File: src/rtl/wb_ddr_arb_pkg.sv
// wb_arb_pkg: shared definitions for the wb_ddr_arb DDR port arbiter.
//   - arb_state_t    : arbiter FSM state encoding (IDLE / GRANT / ERR)
//   - M_LM32I/D, M_DMA: master index constants (bit position in packed buses)
//   - N_MASTERS      : number of arbitrated masters
//   - idx_to_onehot  : master index -> one-hot grant vector
package wb_arb_pkg;

  typedef enum logic [1:0] {
    ST_IDLE  = 2'd0,
    ST_GRANT = 2'd1,
    ST_ERR   = 2'd2
  } arb_state_t;

  localparam int N_MASTERS = 3;

  localparam logic [1:0] M_LM32I = 2'd0;
  localparam logic [1:0] M_LM32D = 2'd1;
  localparam logic [1:0] M_DMA   = 2'd2;

  function automatic logic [N_MASTERS-1:0] idx_to_onehot(input logic [1:0] idx);
    logic [N_MASTERS-1:0] oh;
    case (idx)
      M_LM32I: oh = 3'b001;
      M_LM32D: oh = 3'b010;
      M_DMA:   oh = 3'b100;
      default: oh = 3'b000;
    endcase
    return oh;
  endfunction

endpackage

File: src/rtl/wb_ddr_arb_rr_pick.sv
// wb_rr_pick: combinational three-way round-robin picker.
//   req  [2:0] : per-master request vector
//   last [1:0] : index of the most recently granted master
//   win  [1:0] : first requester found searching upward (mod 3) from last+1
//   any        : at least one request present (win is meaningless otherwise)
import wb_arb_pkg::*;

module wb_rr_pick (
  input  logic [N_MASTERS-1:0] req,
  input  logic [1:0]           last,
  output logic [1:0]           win,
  output logic                 any
);

  // Rotating priority search starting just after the previous owner.
  always_comb begin
    any = |req;
    win = M_LM32I;
    case (last)
      M_LM32I: begin
        if (req[1])      win = M_LM32D;
        else if (req[2]) win = M_DMA;
        else             win = M_LM32I;
      end
      M_LM32D: begin
        if (req[2])      win = M_DMA;
        else if (req[0]) win = M_LM32I;
        else             win = M_LM32D;
      end
      default: begin
        // last == M_DMA (and the unused code 3) restart from m0
        if (req[0])      win = M_LM32I;
        else if (req[1]) win = M_LM32D;
        else             win = M_DMA;
      end
    endcase
  end

endmodule

File: src/rtl/wb_ddr_arb.sv
// wb_ddr_arb: three-master round-robin Wishbone arbiter in front of the
// single DDR controller port. Grants are held for the whole cyc period so
// bursts are never split; one idle cycle separates consecutive grants.
// A watchdog turns a hung slave cycle into a one-cycle err to the owner.
//   clk, rst          : clock, synchronous active-high reset
//   m_cyc/stb/we_i    : per-master control, packed {m2,m1,m0}
//   m_adr/dat/sel_i   : per-master address, write data, byte selects
//   m_dat_o           : slave read data broadcast to all masters
//   m_ack_o, m_err_o  : per-master acknowledge / watchdog error
//   s_*_o             : muxed slave bus (control forced low when not granted)
//   s_dat_i, s_ack_i  : slave read data / acknowledge
//   gnt_o             : one-hot current owner, 0 when idle
import wb_arb_pkg::*;

module wb_ddr_arb #(
  parameter int tmo_w = 10
) (
  input  logic                    clk,
  input  logic                    rst,
  input  logic [N_MASTERS-1:0]    m_cyc_i,
  input  logic [N_MASTERS-1:0]    m_stb_i,
  input  logic [N_MASTERS-1:0]    m_we_i,
  input  logic [N_MASTERS*32-1:0] m_adr_i,
  input  logic [N_MASTERS*32-1:0] m_dat_i,
  input  logic [N_MASTERS*4-1:0]  m_sel_i,
  output logic [31:0]             m_dat_o,
  output logic [N_MASTERS-1:0]    m_ack_o,
  output logic [N_MASTERS-1:0]    m_err_o,
  output logic                    s_cyc_o,
  output logic                    s_stb_o,
  output logic                    s_we_o,
  output logic [31:0]             s_adr_o,
  output logic [31:0]             s_dat_o,
  output logic [3:0]              s_sel_o,
  input  logic [31:0]             s_dat_i,
  input  logic                    s_ack_i,
  output logic [N_MASTERS-1:0]    gnt_o
);

  localparam logic [tmo_w-1:0] WD_LIM  = {tmo_w{1'b1}};
  localparam logic [tmo_w-1:0] WD_ONE  = {{(tmo_w-1){1'b0}}, 1'b1};
  // The count reaches WD_LIM on the edge that ends the last tolerated cycle,
  // so the trip decision is made while the register still holds WD_LIM-1.
  localparam logic [tmo_w-1:0] WD_TRIP = WD_LIM - WD_ONE;

  arb_state_t             state_r, state_nxt_s;
  logic [1:0]             gidx_r, gidx_nxt_s;
  logic [1:0]             last_r, last_nxt_s;
  logic [N_MASTERS-1:0]   gnt_r, gnt_nxt_s;
  logic [tmo_w-1:0]       wdog_r, wdog_nxt_s;

  logic [1:0]             win_s;
  logic                   any_s;
  logic                   in_grant_s;
  logic                   timeout_s;
  logic                   cyc_g_s, stb_g_s, we_g_s;
  logic [31:0]            adr_g_s, dat_g_s;
  logic [3:0]             sel_g_s;

  wb_rr_pick u_pick (
    .req  (m_cyc_i),
    .last (last_r),
    .win  (win_s),
    .any  (any_s)
  );

  // Select the owning master's bus fields.
  always_comb begin
    cyc_g_s = 1'b0;
    stb_g_s = 1'b0;
    we_g_s  = 1'b0;
    adr_g_s = 32'd0;
    dat_g_s = 32'd0;
    sel_g_s = 4'd0;
    case (gidx_r)
      M_LM32I: begin
        cyc_g_s = m_cyc_i[0];
        stb_g_s = m_stb_i[0];
        we_g_s  = m_we_i[0];
        adr_g_s = m_adr_i[31:0];
        dat_g_s = m_dat_i[31:0];
        sel_g_s = m_sel_i[3:0];
      end
      M_LM32D: begin
        cyc_g_s = m_cyc_i[1];
        stb_g_s = m_stb_i[1];
        we_g_s  = m_we_i[1];
        adr_g_s = m_adr_i[63:32];
        dat_g_s = m_dat_i[63:32];
        sel_g_s = m_sel_i[7:4];
      end
      M_DMA: begin
        cyc_g_s = m_cyc_i[2];
        stb_g_s = m_stb_i[2];
        we_g_s  = m_we_i[2];
        adr_g_s = m_adr_i[95:64];
        dat_g_s = m_dat_i[95:64];
        sel_g_s = m_sel_i[11:8];
      end
      default: begin
        cyc_g_s = 1'b0;
      end
    endcase
  end

  assign in_grant_s = (state_r == ST_GRANT);

  // Everything on the slave side is quiet unless a grant is live.
  assign s_cyc_o = in_grant_s & cyc_g_s;
  assign s_stb_o = in_grant_s & stb_g_s;
  assign s_we_o  = in_grant_s & we_g_s;
  assign s_adr_o = in_grant_s ? adr_g_s : 32'd0;
  assign s_dat_o = in_grant_s ? dat_g_s : 32'd0;
  assign s_sel_o = in_grant_s ? sel_g_s : 4'd0;

  // Ack and read data are pure pass-through: no added latency once granted.
  assign m_dat_o = s_dat_i;
  assign m_ack_o = (in_grant_s && s_ack_i) ? gnt_r : 3'b000;
  assign m_err_o = (state_r == ST_ERR) ? gnt_r : 3'b000;
  assign gnt_o   = gnt_r;

  // A same-cycle ack beats the timeout.
  assign timeout_s = s_stb_o & ~s_ack_i & (wdog_r == WD_TRIP);

  // Arbiter next-state, grant latch and round-robin pointer update.
  always_comb begin
    state_nxt_s = state_r;
    gidx_nxt_s  = gidx_r;
    last_nxt_s  = last_r;
    gnt_nxt_s   = gnt_r;
    case (state_r)
      ST_IDLE: begin
        if (any_s) begin
          state_nxt_s = ST_GRANT;
          gidx_nxt_s  = win_s;
          last_nxt_s  = win_s;
          gnt_nxt_s   = idx_to_onehot(win_s);
        end else begin
          state_nxt_s = ST_IDLE;
          gnt_nxt_s   = 3'b000;
        end
      end
      ST_GRANT: begin
        if (!cyc_g_s) begin
          state_nxt_s = ST_IDLE;
          gnt_nxt_s   = 3'b000;
        end else if (timeout_s) begin
          state_nxt_s = ST_ERR;
        end else begin
          state_nxt_s = ST_GRANT;
        end
      end
      ST_ERR: begin
        // gnt stays on the owner for the err cycle, then drops
        state_nxt_s = ST_IDLE;
        gnt_nxt_s   = 3'b000;
      end
      default: begin
        state_nxt_s = ST_IDLE;
        gnt_nxt_s   = 3'b000;
      end
    endcase
  end

  // Watchdog: count unacknowledged strobe cycles of the current grant.
  always_comb begin
    if (!in_grant_s || (state_nxt_s != ST_GRANT)) begin
      wdog_nxt_s = {tmo_w{1'b0}};
    end else if (s_ack_i || !s_stb_o) begin
      wdog_nxt_s = {tmo_w{1'b0}};
    end else if (wdog_r == WD_LIM) begin
      wdog_nxt_s = wdog_r;
    end else begin
      wdog_nxt_s = wdog_r + WD_ONE;
    end
  end

  // State, grant, pointer and watchdog registers.
  always_ff @(posedge clk) begin
    if (rst) begin
      state_r <= ST_IDLE;
      gidx_r  <= M_LM32I;
      last_r  <= M_DMA;
      gnt_r   <= 3'b000;
      wdog_r  <= {tmo_w{1'b0}};
    end else begin
      state_r <= state_nxt_s;
      gidx_r  <= gidx_nxt_s;
      last_r  <= last_nxt_s;
      gnt_r   <= gnt_nxt_s;
      wdog_r  <= wdog_nxt_s;
    end
  end

endmodule

File: config.mk
export PLATFORM = ihp-sg13g2
export DESIGN_NAME = wb_ddr_arb
export DESIGN_NICKNAME = d
export VERILOG_FILES = /design/src/rtl/wb_ddr_arb_pkg.sv /design/src/rtl/wb_ddr_arb_rr_pick.sv /design/src/rtl/wb_ddr_arb.sv
export SDC_FILE = /design/constraint.sdc
export NUM_CORES = 1
export LEC_CHECK = 0
export BUFFER_PORTS_ARGS = -buffer_cell sg13g2_buf_2
export CORE_MARGIN = 20
export CORE_UTILIZATION = 38
export DETAILED_ROUTE_END_ITERATION = 10
export GPL_TIMING_DRIVEN = 0
export HOLD_SLACK_MARGIN = 0.05
export PLACE_DENSITY = 0.83
export SLEW_MARGIN = 0
export SYNTH_ARGS = -nofsm -noshare
export SYNTH_HDL_FRONTEND = slang
export SYNTH_SLANG_ARGS = --single-unit
export TNS_END_PERCENT = 100
File: constraint.sdc
create_clock -name clk -period 1.2 [get_ports clk]
set_input_delay 0.24 -clock clk [delete_from_list [all_inputs] [get_ports clk]]
set_output_delay 0.24 -clock clk [all_outputs]
set_load 0.02 [all_outputs]
File: ihp-sg13g2_excerpts/config.mk
# Excerpt of ihp-sg13g2/config.mk
# A value set with ?= is a default, which the design's own settings replace.
export DONT_USE_CELLS += \
sg13g2_lgcp_1 \
sg13g2_sighold \
sg13g2_slgcp_1 \
sg13g2_dfrbp_2
export MIN_ROUTING_LAYER    ?= Metal2
export MAX_ROUTING_LAYER    ?= Metal5
File: ihp-sg13g2_excerpts/tech.lef
# Excerpt of ihp-sg13g2/lef/sg13g2_tech.lef
LAYER Metal1
  TYPE ROUTING ;
  DIRECTION HORIZONTAL ;
  PITCH 0.42 ;
  WIDTH 0.16 ;
END Metal1
LAYER Metal2
  TYPE ROUTING ;
  DIRECTION VERTICAL ;
  PITCH 0.48 ;
  WIDTH 0.20 ;
END Metal2
LAYER Metal3
  TYPE ROUTING ;
  DIRECTION HORIZONTAL ;
  PITCH 0.42 ;
  WIDTH 0.20 ;
END Metal3
LAYER Metal4
  TYPE ROUTING ;
  DIRECTION VERTICAL ;
  PITCH 0.48 ;
  WIDTH 0.20 ;
END Metal4
LAYER Metal5
  TYPE ROUTING ;
  DIRECTION HORIZONTAL ;
  PITCH 0.42 ;
  WIDTH 0.20 ;
END Metal5
# Excerpt of ihp-sg13g2/lef/sg13g2_stdcell.lef
SITE CoreSite
  CLASS CORE ;
  SIZE 0.48 BY 3.78 ;
END CoreSite
File: ihp-sg13g2_excerpts/setRC.tcl
# Excerpt of ihp-sg13g2/setRC.tcl
# Resistance in kohm and capacitance in pF, per um of wire. Final timing uses extracted values instead.
set_layer_rc -layer Metal2 -resistance 2.53519E-03 -capacitance 1.69121E-04
set_layer_rc -layer Metal3 -resistance 1.54329E-03 -capacitance 1.82832E-04
set_layer_rc -layer Metal4 -resistance 6.31424E-04 -capacitance 1.66454E-04
set_layer_rc -layer Metal5 -resistance 6.84051E-04 -capacitance 8.57431E-05
set_wire_rc -signal -resistance 2.07259E-03 -capacitance 1.73072E-04
set_wire_rc -clock -resistance 2.48603E-03 -capacitance 1.44812E-04
File: ihp-sg13g2_excerpts/cells.lib
/* An excerpt, not the whole library; the values are those that the flow read. Cells: for some kinds
   of gate, the type with the most total area after synthesis of run 1. It also covers part of the
   worst setup path after synthesis of run 1. Delay tables are given for some arcs of that path, cut
   to the rows and columns near its slews and loads. Where several tables fit an arc's edges, the
   slowest sets its delay; tables that set no delay on this path are left out. Other cells,
   attributes and tables are omitted. */
/* ihp-sg13g2/lib/sg13g2_stdcell_typ_1p20V_25C.lib */
library (sg13g2_stdcell_typ_1p20V_25C) {
  delay_model : table_lookup;
  capacitive_load_unit (1,pf);
  leakage_power_unit : "1pW";
  time_unit : "1ns";
  voltage_unit : "1V";
  nom_temperature : 25;
  nom_voltage : 1.2;
  operating_conditions (sg13g2_stdcell_typ_1p20V_25C) {
    process : 1;
    temperature : 25;
    voltage : 1.2;
  }
  lu_table_template (TIMING_DELAY_7x7ds1) {
    variable_1 : input_net_transition;
    variable_2 : total_output_net_capacitance;
  }
  cell (sg13g2_a22oi_1) {
    area : 10.8486;
    cell_leakage_power : 138.865;
    pin (Y) {
      direction : "output";
      function : "!((A1*A2)+(B1*B2))";
      timing () {
        related_pin : "A2";
        timing_sense : negative_unate;
        timing_type : combinational;
        when : "(A1 * B1)";
        cell_fall (TIMING_DELAY_7x7ds1) {
          index_1 ("0.0186, 0.0966");
          index_2 ("0.001, 0.0234");
          values ( \
            "0.0483823, 0.143352", \
            "0.0785711, 0.180684" \
          );
        }
      }
    }
    pin (A1) {
      direction : "input";
      capacitance : 0.00310361;
    }
    pin (A2) {
      direction : "input";
      capacitance : 0.00309569;
    }
    pin (B1) {
      direction : "input";
      capacitance : 0.00303787;
    }
    pin (B2) {
      direction : "input";
      capacitance : 0.00301539;
    }
  }
  cell (sg13g2_buf_2) {
    area : 9.072;
    pin (X) {
      direction : "output";
      function : "A";
      timing () {
        related_pin : "A";
        timing_sense : positive_unate;
        timing_type : combinational;
        cell_rise (TIMING_DELAY_7x7ds1) {
          index_1 ("0.0186, 0.0966");
          index_2 ("0.001, 0.0468");
          values ( \
            "0.0560683, 0.126202", \
            "0.0935084, 0.164723" \
          );
        }
      }
    }
    pin (A) {
      direction : "input";
      capacitance : 0.00261926;
    }
  }
  cell (sg13g2_buf_4) {
    area : 14.5152;
    pin (X) {
      direction : "output";
      function : "A";
      timing () {
        related_pin : "A";
        timing_sense : positive_unate;
        timing_type : combinational;
        cell_rise (TIMING_DELAY_7x7ds1) {
          index_1 ("0.0186, 0.0966, 0.174");
          index_2 ("0.001, 0.0936");
          values ( \
            "0.0708627, 0.146472", \
            "0.112562, 0.189354", \
            "0.142069, 0.221334" \
          );
        }
      }
    }
    pin (A) {
      direction : "input";
      capacitance : 0.00370215;
    }
  }
  cell (sg13g2_dfrbpq_1) {
    area : 48.9888;
    cell_leakage_power : 510.516;
    pin (Q) {
      direction : "output";
      function : "IQ";
      timing () {
        related_pin : "CLK";
        timing_sense : non_unate;
        timing_type : rising_edge;
        cell_fall (TIMING_DELAY_7x7ds1) {
          index_1 ("0.0186, 0.0966, 0.174");
          index_2 ("0.001, 0.0234");
          values ( \
            "0.154285, 0.209118", \
            "0.191894, 0.246853", \
            "0.217177, 0.272107" \
          );
        }
      }
    }
    pin (CLK) {
      direction : "input";
      capacitance : 0.00276968;
    }
    pin (D) {
      direction : "input";
      capacitance : 0.00141962;
    }
    pin (RESET_B) {
      direction : "input";
      capacitance : 0.00508666;
    }
    ff (IQ,IQN) {
      clear : "RESET_B'";
      clocked_on : "CLK";
      next_state : "D";
    }
  }
  cell (sg13g2_mux2_1) {
    area : 18.144;
    cell_leakage_power : 246.339;
    pin (X) {
      direction : "output";
      function : "(!S*A0)+(S*A1)";
    }
    pin (A0) {
      direction : "input";
      capacitance : 0.00278055;
    }
    pin (A1) {
      direction : "input";
      capacitance : 0.00288461;
    }
    pin (S) {
      direction : "input";
      capacitance : 0.00505031;
    }
  }
  cell (sg13g2_nor2_1) {
    area : 7.2576;
    pin (Y) {
      direction : "output";
      function : "!(A+B)";
      timing () {
        related_pin : "B";
        timing_sense : negative_unate;
        timing_type : combinational;
        cell_rise (TIMING_DELAY_7x7ds1) {
          index_1 ("0.0186, 0.0966");
          index_2 ("0.001, 0.0234");
          values ( \
            "0.0354437, 0.167884", \
            "0.0583183, 0.203188" \
          );
        }
      }
    }
    pin (A) {
      direction : "input";
      capacitance : 0.00304068;
    }
    pin (B) {
      direction : "input";
      capacitance : 0.00291906;
    }
  }
}
== Cells and area after synthesis of run 1, for the excerpt's cell types ==
Cells by type
  mux2_1: count 73, total area 1324.5 µm²
  dfrbpq_1: count 18, total area 881.8 µm²
  a22oi_1: count 74, total area 802.8 µm²
  nor2_1: count 81, total area 587.9 µm²
  buf_4: count 6, total area 87.1 µm²
  buf_2: count 7, total area 63.5 µm²
  other types (24): count 146, total area 1320.9 µm²
  all cells: count 405, total area 5068.5 µm²

== Cell delays on the worst setup path before layout of run 1 ==
OpenSTA, ideal clock, no wires.
Start of the path
  path kind: register -> output
  launch clock arrival: 0.0000 ns
Arcs
  dfrbpq_1: pins CLK->Q, transitions rise->fall, input slew 0.0000 ns, load capacitance 0.0084 pF, arc delay 0.1635 ns, arrival at the output 0.1635 ns
  buf_8: pins A->X, transitions fall->fall, input slew 0.0358 ns, load capacitance 0.0192 pF, arc delay 0.0777 ns, arrival at the output 0.2411 ns
  buf_4: pins A->X, transitions fall->fall, input slew 0.0234 ns, load capacitance 0.0241 pF, arc delay 0.0808 ns, arrival at the output 0.3219 ns
  nor2_1: pins B->Y, transitions fall->rise, input slew 0.0333 ns, load capacitance 0.0027 pF, arc delay 0.0498 ns, arrival at the output 0.3717 ns
  buf_2: pins A->X, transitions rise->rise, input slew 0.0464 ns, load capacitance 0.0153 pF, arc delay 0.0915 ns, arrival at the output 0.4631 ns
  buf_4: pins A->X, transitions rise->rise, input slew 0.0438 ns, load capacitance 0.0310 pF, arc delay 0.1089 ns, arrival at the output 0.5721 ns
  buf_2: pins A->X, transitions rise->rise, input slew 0.0484 ns, load capacitance 0.0315 pF, arc delay 0.1174 ns, arrival at the output 0.6894 ns
  a22oi_1: pins A2->Y, transitions rise->fall, input slew 0.0749 ns, load capacitance 0.0028 pF, arc delay 0.0784 ns, arrival at the output 0.7678 ns
  nor2_1: pins B->Y, transitions fall->rise, input slew 0.0661 ns, load capacitance 0.0200 pF, arc delay 0.1681 ns, arrival at the output 0.9359 ns
At the end point
  arrival: 0.9359 ns
  data required time: 0.9600 ns
  slack: 0.0241 ns

==> flow_metrics.py, run 1 <==
metrics = {
    "sta": {
        "slew-limit-headroom_pct": 87.8,
        "final-max-slew-violation-count": 0,
        "max_freq_mhz": 676,
        "worst_pin_slew_ns": 0.306,
        "setup_ws_ns": -0.280,
        "hold_violations": 0,
        "drv_fanout": 0,
        "fin_crit_ns": 1.48,
        "min_period_over_period_pct": 123,
        "setup_viol_count_final": 80,
        "clock_skew_ns": 0.00557,
        "rsz0062_at_grt": "true",
    },
    "clocking": {
        "root_buffer": "buf_4",
        "cts_tree": "done",
        "h-tree-depth": 2,
        "insertion_delay_ns": 0.19,
        "clk_pin_slew_ns": 0.04,
        "cts.sinks": 18,
        "hold_buffers": 0,
        "numCtsBuffers": 5,
        "cts_buffer_depth": 2,
    },
    "pwr": {
        "cellPowerDensity_nw_per_um2": 306,
        "p_total_mw": 2.87,
        "leakage_nw": 294,
        "ir_worst_vdd_uv": 5580,
    },
    "floorplan": {
        "dieArea_sq_um": 24200,
        "num_rows": 29,
        "tap_cells": 0,
        "io_pins": 360,
        "initial_core_util_pct": 40.2,
        "die_y_microns": 156,
        "die_w_microns": 156,
        "coreArea_sq_um": 12600,
    },
    "logic_synthesis": {
        "ys_seq_area_share_pct": 17.4,
        "yosysWarnings": 1,
        "yosys.area.top_type": "mux2_1",
        "synth_area_sq_um": 5070,
        "postSynthAreaPerCell_sq_um": 12.5,
        "synth_cell_type_count": 30,
        "synth.top_cells.by_area": "mux2_1 (26%), dfrbpq_1 (17%), a22oi_1 (16%)",
        "ys_ff_latch": 18,
        "yosys_most_used_dff": "dfrbpq_1",
        "netlist_top_cells_count": "nor2_1 (81), a22oi_1 (74), mux2_1 (73), buf_1 (59), dfrbpq_1 (18)",
        "syn-instance-count": 405,
        "yosysMostFrequentCell": "nor2_1",
        "yosys.area.top_type_share_pct": 26.1,
    },
    "worst_setup_path": {
        "crit_path_cell_trace": "buf_16 -> buf_16 -> nor2_2 -> buf_8 -> buf_8 -> buf_16 -> buf_2 -> a22oi_1 -> nor2_1 -> buf_2",
        "cp-end-kind": "output port",
        "rr_endpoint": "wdog_r[6]",
        "reg2reg_slack_ns": -0.13,
        "r2r_start": "gidx_r[0]",
        "cp-start-kind": "register",
        "cp_data_arrival_time_ns": 1.24,
        "required_ns": 0.96,
        "worst_r2r_path_depth": 10,
        "slowest_stage": "dfrbpq_2",
        "slowest_delay_ns": 0.21,
        "worstSetupPathType": "register to output port",
        "cp_common_cell": "buf_16",
        "crit_path_max_fanout": 7,
    },
    "worst_hold_path": {
        "hp-start": "rst",
        "holdPathStages": 2,
        "hold_end": "gidx_r[1]",
        "hold_class": "primary input to register",
    },
    "global_route": {
        "grt_pass1_vias": 4252,
        "grt_use_total_pct": 13.9,
        "antenna_found_initial": 0,
        "overflow": 0,
        "grt_max_degree": 9,
        "grt_pass1_wl_mm": 36.2,
    },
    "routing": {
        "firstDrtPassIters": 4,
        "drtIter0Drc": 382,
        "route.detailed.drc": 0,
        "wl_mm": 27.6,
        "dr_total_vias": 4746,
        "ant_nets": 0,
        "wl_per_cell_microns": 34.4,
        "viasPerCell": 5.91,
    },
    "cells_and_area": {
        "diodes": 0,
        "layout-drive-gt1-share_pct": 50.6,
        "area_growth_pct": 84.4,
        "nets": 1051,
    },
    "status": {
        "status": "complete, but fails checks",
        "failed_checks": "setup timing",
    },
    "place": {
        "gp_congestion": 0.695,
        "port_buffers": 326,
        "dp_hpwl_mm": 23.6,
        "dp_worst_setup_slack_ns": -0.583,
    },
    "job": {
        "drv_cap": 0,
    },
}
==> power by group <==
part / total (mW) / switching, mW / internal, mW
sequential: 0.851 / 0.0131 / 0.838
clock: 0.295 / 0.137 / 0.158
combinational: 1.72 / 0.799 / 0.920
==> through the flow <==
| stage | instances | setup TNS (ns) | instance area, sq um | util [%] | hold slack, ns |
|---|---|---|---|---|---|
| floorplan | 422 | 0 | 5190 | - | 0.284 |
| global placement | 748 | -9.11 | 8150 | 64.6 | 0.303 |
| detailed placement | 779 | -24.26 | 8380 | 66.3 | 0.315 |
| CTS | 798 | -19.73 | 9030 | 71.5 | 0.204 |
| global route | 803 | -20.18 | 9350 | 74.1 | 0.215 |
| finish | 803 | -15.28 | 9350 | 74.1 | 0.214 |
==> worst max-delay path by stage <==
stage                  end      start  slack, ns  cells after the start
2_1_floorplan  s_dat_o[24]  gidx_r[0]       0.02                      8
3_3_place_gp   s_dat_o[26]  gidx_r[1]      -0.21                      8
3_5_place_dp   s_dat_o[30]  gidx_r[0]      -0.58                     12
4_1_cts         s_sel_o[2]  gidx_r[0]      -0.32                     12
5_1_grt         s_adr_o[8]  gidx_r[0]      -0.34                     10
6_report        s_adr_o[8]  gidx_r[0]      -0.28                     10
==> kinds of logic (layout without fill, tap and decap cells) <==
kind of cell	count (synthesis)	in the layout	synth area share (%)
muxes	73	73	26.1
DFF	18	18	17.4
AOI/OAI and AO/OA	96	96	19.9
other	1	18	0.143
and+or+nand+nor	136	136	23.5
buffers and inverters	80	461	12.6
xor gates and xnor gates	1	1	0.286
==> worst max-delay path: cells and delay by family, from the launching register on <==
kind                   cells  cell delay (ns)
buffers and inverters      7             0.60
and+or+nand+nor            2             0.17
DFF                        1             0.21
AOI/OAI and AO/OA          1             0.08
==> final cells by class <==
cell class	instances	area, sq um
Buffer	70	767
Clock buffer	5	72.6
Clock inverter	2	10.9
Fill cell	610	3270
Inverter	7	43.5
Multi-Input combinational cell	306	3580
Sequential cell	18	889
Tie cell	18	131
Timing Repair Buffer	377	3860
==> state kept, by name, summed over array words and instances (netlist names) <==
register	cells
wdog_r	10
gnt_o	3
gidx_r	2
state_r	2
last_r	1
==> layout by cell type (no fill, tap or decap), types with 2 or more instances in the layout <==
cell type  instances
a21oi_1           12
a22oi_1           74
and2_1             5
and3_1             9
and4_1             2
buf_1             68
buf_16             8
buf_2            339
buf_4             12
buf_8             25
dfrbpq_1          14
dfrbpq_2           4
inv_1              8
mux2_1            73
nand2_1           10
nand2b_1           3
nand3_1            2
nand4_1            2
nor2_1            75
nor2_2             6
nor2b_1            5
nor3_1             3
nor3_2             4
nor4_2             4
o21ai_1            9
tiehi             18
==> metal layers <==
layer	track usage, %	routed length [microns]
Metal3	20.1	11600
Metal2	36.7	13700
Metal4	1.28	2280
Metal5	0	0
==> what timing repair did <==
item	in CTS	in global routing
resized for setup	77	39
endpoints found under the setup margin	78	86
pin swaps	29	28
setup buffers	13	7
No activity file was read; power rests on OpenSTA's default activity.
==> inputs of run 2 (changes only) <==
--- a/config.mk
+++ b/config.mk
@@ -8,8 +8,8 @@
 export BUFFER_PORTS_ARGS = -buffer_cell sg13g2_buf_2
 export CORE_MARGIN = 20
 export CORE_UTILIZATION = 38
+export CTS_CLUSTER_SIZE = 5
 export DETAILED_ROUTE_END_ITERATION = 10
-export GPL_TIMING_DRIVEN = 0
 export HOLD_SLACK_MARGIN = 0.05
 export PLACE_DENSITY = 0.83
 export SLEW_MARGIN = 0
==> constraint.sdc (replaced) <==
create_clock -name clk -period 1.7 [get_ports clk]
set_input_delay 0.34 -clock clk [delete_from_list [all_inputs] [get_ports clk]]
set_output_delay 0.34 -clock clk [all_outputs]
set_load 0.02 [all_outputs]
==> run 2 against run 1 <==
  * The flow now finishes without violations
  * First-iteration DRC count fell by 31%
  * Total power fell by 38%
  * Combinational power fell by 44%
  * Cell area fell by 16%
  * Sequential power fell by 29%
  * Register-to-register slack improved by 0.46 ns
  * Cell count fell by 12%
  * Hold slack improved by 0.094 ns
==> flow_metrics.py, run 2 (same netlist as run 1, synthesis figures left out) <==
metrics = {
    "global_route": {
        "grt_use_total_pct": 12.0,
        "overflow": 0,
        "grt_pass1_wl_mm": 31.4,
        "antenna_found_initial": 0,
        "grt_max_degree": 9,
        "grt_pass1_vias": 3888,
    },
    "place": {
        "gp_congestion": 0.679,
        "port_buffers": 295,
        "dp_worst_setup_slack_ns": 0.193,
        "dp_hpwl_mm": 20.3,
    },
    "cells_and_area": {
        "diodes": 0,
        "final_common_cell": "buf_2",
        "final_util_pct": 62.3,
        "largest_register_ffs": 10,
        "regMostFlops": "wdog_r",
        "final_cell_mix": "buf_2 (306), nor2_1 (80), a22oi_1 (74)",
        "area_growth_pct": 55.2,
        "layout-drive-gt1-share_pct": 46.5,
        "nets": 955,
    },
    "worst_hold_path": {
        "hold_class": "primary input to register",
    },
    "clocking": {
        "cts.sinks": 18,
        "clk_pin_slew_ns": 0.04,
        "insertion_delay_ns": 0.19,
        "root_buffer": "buf_4",
        "h-tree-depth": 2,
        "cts_buffer_depth": 2,
        "cts_tree": "done",
        "numCtsBuffers": 5,
        "hold_buffers": 0,
    },
    "sta": {
        "rsz0062_at_grt": "false",
        "setup_ws_ns": 0.112,
        "hold_violations": 0,
        "final-max-slew-violation-count": 0,
        "clock_skew_ns": 0.00476,
        "drv_fanout": 0,
        "slew-limit-headroom_pct": 89.0,
        "setup_tns_ns": 0,
        "min_period_over_period_pct": 93.4,
        "worst_pin_slew_ns": 0.276,
        "fin_crit_ns": 1.59,
        "setup_viol_count_final": 0,
        "max_freq_mhz": 630,
        "whs_ns": 0.308,
    },
    "worst_setup_path": {
        "crit_path_cell_trace": "inv_2 -> buf_2 -> buf_1 -> buf_2 -> a22oi_1 -> nor2_1 -> buf_2",
        "cp_data_arrival_time_ns": 1.25,
        "crit_path_max_fanout": 8,
        "worstSetupPathType": "register to output port",
        "cp-start-kind": "register",
        "slowest_stage": "dfrbpq_1",
        "slowest_delay_ns": 0.21,
        "required_ns": 1.36,
        "cp-end-kind": "output port",
        "cp_common_cell": "buf_2",
    },
    "floorplan": {
        "tap_cells": 0,
        "num_rows": 29,
        "die_w_microns": 156,
        "io_pins": 360,
        "die_y_microns": 156,
        "coreArea_sq_um": 12600,
        "initial_core_util_pct": 40.2,
        "dieArea_sq_um": 24200,
    },
    "routing": {
        "wl_mm": 22.8,
        "ant_nets": 0,
        "drtIter0Drc": 264,
        "firstDrtPassIters": 4,
        "wl_per_cell_microns": 32.2,
        "viasPerCell": 5.90,
        "dr_total_vias": 4173,
        "route.detailed.drc": 0,
    },
    "pwr": {
        "p_total_mw": 1.78,
        "cellPowerDensity_nw_per_um2": 226,
        "ir_worst_vdd_uv": 4370,
        "leakage_nw": 359,
    },
    "status": {
        "status": "finished clean",
    },
    "job": {
        "drv_cap": 0,
    },
}
-- run 2: cell types whose count changed in the layout (fill, tap and decap cells not counted), sizes merged --
cell,before,now
buf,452,356
-- run 2: timing repair --
item	in CTS	in global routing
hold endpoints to repair	0	0
pin swaps	0	0
gates resized for setup	1	7
setup buffers	0	0
setup endpoints to repair	7	46
-- run 2: critical path, delay by kind of cell (launching register included) --
kind	cells	cell delay, ns
flip-flops	1	0.21
buffers and inverters	5	0.70
AO/OA/AOI/OAI	1	0.07
AND/OR/NAND/NOR	1	0.08
-- run 2: final cells by class --
cell class / instances / area [sq um]
clock buffers: 5 / 72.6
clock inverters: 2 / 10.9
fillers: 672 / 4760
inverters: 7 / 39.9
multi-input cells: 306 / 3550
flip-flops and latches: 18 / 884
tie cells: 18 / 131
repair buffers: 351 / 3180
-- run 2: worst paths after layout --
kind / cells past startpoint / slack [ns] / to / startpoint
hold / removal: 2 / 0.31 / gnt_o[2] / rst
hold reg to reg: 2 / 0.33 / wdog_r[6] / wdog_r[6]
setup reg to reg: 8 / 0.33 / state_r[1] / gidx_r[0]
setup / recovery: 7 / 0.11 / s_dat_o[19] / gidx_r[1]
-- run 2: report_power, final --
group	switching, mW	internal [mW]
Combinational	0.473	0.486
Clock	0.103	0.112
Sequential	0.0149	0.590
Total	0.591	1.19
-- run 2: metrics by stage --
| stage | area [sq um] | std cells |
|---|---|---|
| final | 7870 | 707 |
| after global routing | 7870 | 707 |
| after CTS | 7850 | 707 |
| after detailed placement | 7760 | 700 |
| after global placement | 7760 | 700 |
| after floorplan | 5190 | 422 |
-- run 2: layer usage --
metal	part of all wire [%]	vias to the layer above	GRT usage [%]	wire length, microns
Metal1	-	2032	-	-
Metal2	49	1957	30.1	11100
Metal3	46	184	18.9	10600
Metal4	5.1	0	0.421	1170
Metal5	0	-	0	0
==> inputs of run 3 (changes only) <==
--- a/config.mk
+++ b/config.mk
@@ -5,13 +5,14 @@
 export SDC_FILE = /design/constraint.sdc
 export NUM_CORES = 1
 export LEC_CHECK = 0
+export ABC_AREA = 1
 export BUFFER_PORTS_ARGS = -buffer_cell sg13g2_buf_2
 export CORE_MARGIN = 20
-export CORE_UTILIZATION = 38
+export CORE_UTILIZATION = 35
 export CTS_CLUSTER_SIZE = 5
 export DETAILED_ROUTE_END_ITERATION = 10
 export HOLD_SLACK_MARGIN = 0.05
-export PLACE_DENSITY = 0.83
+export PLACE_DENSITY = 0.84
 export SLEW_MARGIN = 0
 export SYNTH_ARGS = -nofsm -noshare
 export SYNTH_HDL_FRONTEND = slang
==> run 3 against run 2 <==
  * Die area down 7.6%
  * Sequential share of layout area up 1.2 points
  * Setup slack better by 0.0053 ns
  * Non-clock buffer count down 5
  * Sequential power down 1%
  * Critical path type unchanged
  * Critical path depth unchanged
  * Largest cell class is now non-clock buffers
  * First-iteration DRC count up 3.4%
==> flow_metrics.py, run 3 <==
metrics = {
    "clocking": {
        "numCtsBuffers": 5,
        "h-tree-depth": 2,
        "cts_tree": "done",
        "cts.sinks": 18,
        "root_buffer": "buf_4",
        "cts_buffer_depth": 2,
        "insertion_delay_ns": 0.19,
        "clk_pin_slew_ns": 0.04,
        "hold_buffers": 0,
    },
    "floorplan": {
        "dieArea_sq_um": 22300,
        "num_rows": 28,
        "die_y_microns": 149,
        "initial_core_util_pct": 36.4,
        "coreArea_sq_um": 11500,
        "die_w_microns": 149,
        "io_pins": 360,
        "tap_cells": 0,
    },
    "logic_synthesis": {
        "synth_area_sq_um": 4190,
        "synth_cell_type_count": 26,
        "yosys.area.top_type": "dfrbpq_1",
        "ys_ff_latch": 18,
        "synth.top_cells.by_area": "dfrbpq_1 (21%), a21oi_1 (16%), a22oi_1 (15%)",
        "yosys_most_used_dff": "dfrbpq_1",
        "yosysWarnings": 1,
        "yosys.area.top_type_share_pct": 21.0,
        "syn-instance-count": 397,
        "yosysMostFrequentCell": "nand2_1",
        "ys_seq_area_share_pct": 21.0,
        "postSynthAreaPerCell_sq_um": 10.6,
        "netlist_top_cells_count": "nand2_1 (81), a21oi_1 (73), a22oi_1 (59), buf_1 (57), inv_1 (20)",
    },
    "cells_and_area": {
        "regMostFlops": "wdog_r",
        "fill_cells": 689,
        "area_growth_pct": 69.1,
        "final_cell_mix": "buf_2 (306), nand2_1 (81), a21oi_1 (73)",
        "diodes": 0,
        "final_common_cell": "buf_2",
        "final_util_pct": 61.5,
        "largest_register_ffs": 10,
        "layout-drive-gt1-share_pct": 46.3,
        "nets": 954,
        "final_area_sq_um": 7090,
    },
    "worst_setup_path": {
        "cp_data_arrival_time_ns": 1.24,
        "crit_path_max_fanout": 8,
        "required_ns": 1.36,
        "worst_r2r_path_depth": 10,
        "rr_endpoint": "wdog_r[1]",
        "worstSetupPathType": "register to output port",
        "r2r_start": "gidx_r[1]",
        "cp-start-kind": "register",
        "cp-end-kind": "output port",
        "reg2reg_slack_ns": 0.31,
    },
    "sta": {
        "max_freq_mhz": 632,
        "slew-limit-headroom_pct": 85.7,
        "whs_ns": 0.317,
        "fin_crit_ns": 1.58,
        "setup_viol_count_final": 0,
        "worst_pin_slew_ns": 0.359,
        "hold_violations": 0,
        "drv_fanout": 0,
        "clock_skew_ns": 0.00456,
        "setup_ws_ns": 0.117,
        "min_period_over_period_pct": 93.1,
        "rsz0062_at_grt": "false",
        "final-max-slew-violation-count": 0,
        "setup_tns_ns": 0,
    },
    "place": {
        "port_buffers": 295,
        "dpl_cell_area_sq_um": 6950,
        "dp_worst_setup_slack_ns": 0.197,
        "gp_congestion": 0.641,
        "dp_hpwl_mm": 19.9,
    },
    "worst_hold_path": {
        "hp-start": "gnt_o[2]",
        "holdPathStages": 2,
        "hold_end": "gnt_o[2]",
        "hold_class": "register to register",
    },
    "global_route": {
        "grt_max_degree": 9,
        "grt_pass1_wl_mm": 29.8,
        "grt_use_total_pct": 12.3,
        "top_usage_layer": "Metal2",
        "metal4_usage_pct": 0.839,
        "grt_pass1_vias": 3806,
        "gr-usage-metal2_pct": 30.1,
        "antenna_found_initial": 0,
        "overflow": 0,
        "use_metal3_pct": 19.6,
    },
    "routing": {
        "wl_mm": 22.2,
        "dr_total_vias": 4047,
        "drtIter0Drc": 273,
        "viasPerCell": 5.73,
        "ant_nets": 0,
        "metal4WireLength_mm": 1.27,
        "wl_per_cell_microns": 31.4,
        "route.detailed.drc": 0,
        "wl_metal3_mm": 10.3,
        "firstDrtPassIters": 4,
        "routedLengthmetal2_mm": 10.5,
    },
    "pwr": {
        "ir_worst_vdd_uv": 4000,
        "cellPowerDensity_nw_per_um2": 223,
        "leakage_nw": 317,
    },
    "status": {
        "status": "finished clean",
    },
    "job": {
        "drv_cap": 0,
    },
}
==> run 3: metrics by stage <==
stage                     power, mW  std cells
after floorplan               0.995        414
after global placement         1.34        696
after detailed placement       1.36        696
after CTS                      1.57        703
after global routing           1.66        706
final                          1.58        706
==> run 3: repair_timing <==
action                     4_1_cts  5_1_grt
cloned                           0        0
pin swaps                        0        1
setup buffers                    0        3
resized for setup                1        9
setup endpoints to repair        1       46
==> run 3: routing by layer <==
layer | vias to the layer above | share of wire, %
Metal1 | 1986 | -
Metal2 | 1860 | 48
Metal3 | 201 | 47
Metal4 | 0 | 5.7
Metal5 | - | 0
==> run 3: worst max path at each step <==
stage / startpoint / slack (ns) / end / depth (start not counted)
after floorplan: gidx_r[1] / 0.45 / s_adr_o[12] / 6
after global placement: gidx_r[1] / 0.29 / s_dat_o[19] / 8
after detailed placement: gidx_r[1] / 0.20 / s_sel_o[2] / 8
after CTS: gidx_r[1] / 0.03 / s_sel_o[2] / 8
after global routing: state_r[0] / 0.009 / s_dat_o[10] / 7
final: state_r[0] / 0.12 / s_dat_o[10] / 7
==> run 3: cells by family (layout without fill, tap and decap cells) <==
kind of cell	Yosys count	after routing	synth area share, %
buf+inv	82	374	13.6
simple gates	144	144	27.6
flops	18	18	21.0
other cells	1	18	0.173
compound gates	145	145	35.2
xor+xnor	7	7	2.42
==> run 3: area by class of cell <==
| cell class | count | area (sq um) | share of cell area (%) |
|---|---|---|---|
| Timing Repair Buffer | 346 | 3140 | 44.2 |
| Tie cell | 18 | 131 | 1.84 |
| Multi-Input combinational cell | 296 | 2740 | 38.6 |
| Clock inverter | 2 | 10.9 | 0.153 |
| Sequential cell | 18 | 884 | 12.5 |
| Clock buffer | 5 | 72.6 | 1.02 |
| Inverter | 21 | 120 | 1.69 |
==> run 3: power by group <==
part           total, mW  internal (mW)  switching [mW]
Sequential         0.598          0.589         0.00914
Clock              0.210          0.111          0.0985
Combinational      0.775          0.347           0.428
Total               1.58           1.05           0.536
==> run 3: worst max-delay path, cell delays in order, from the launching register on <==
cell      delay (ns)
dfrbpq_1        0.22
inv_1           0.04
nor2_1          0.14
inv_2           0.09
buf_1           0.15
buf_1           0.17
a21oi_1         0.10
buf_2           0.14
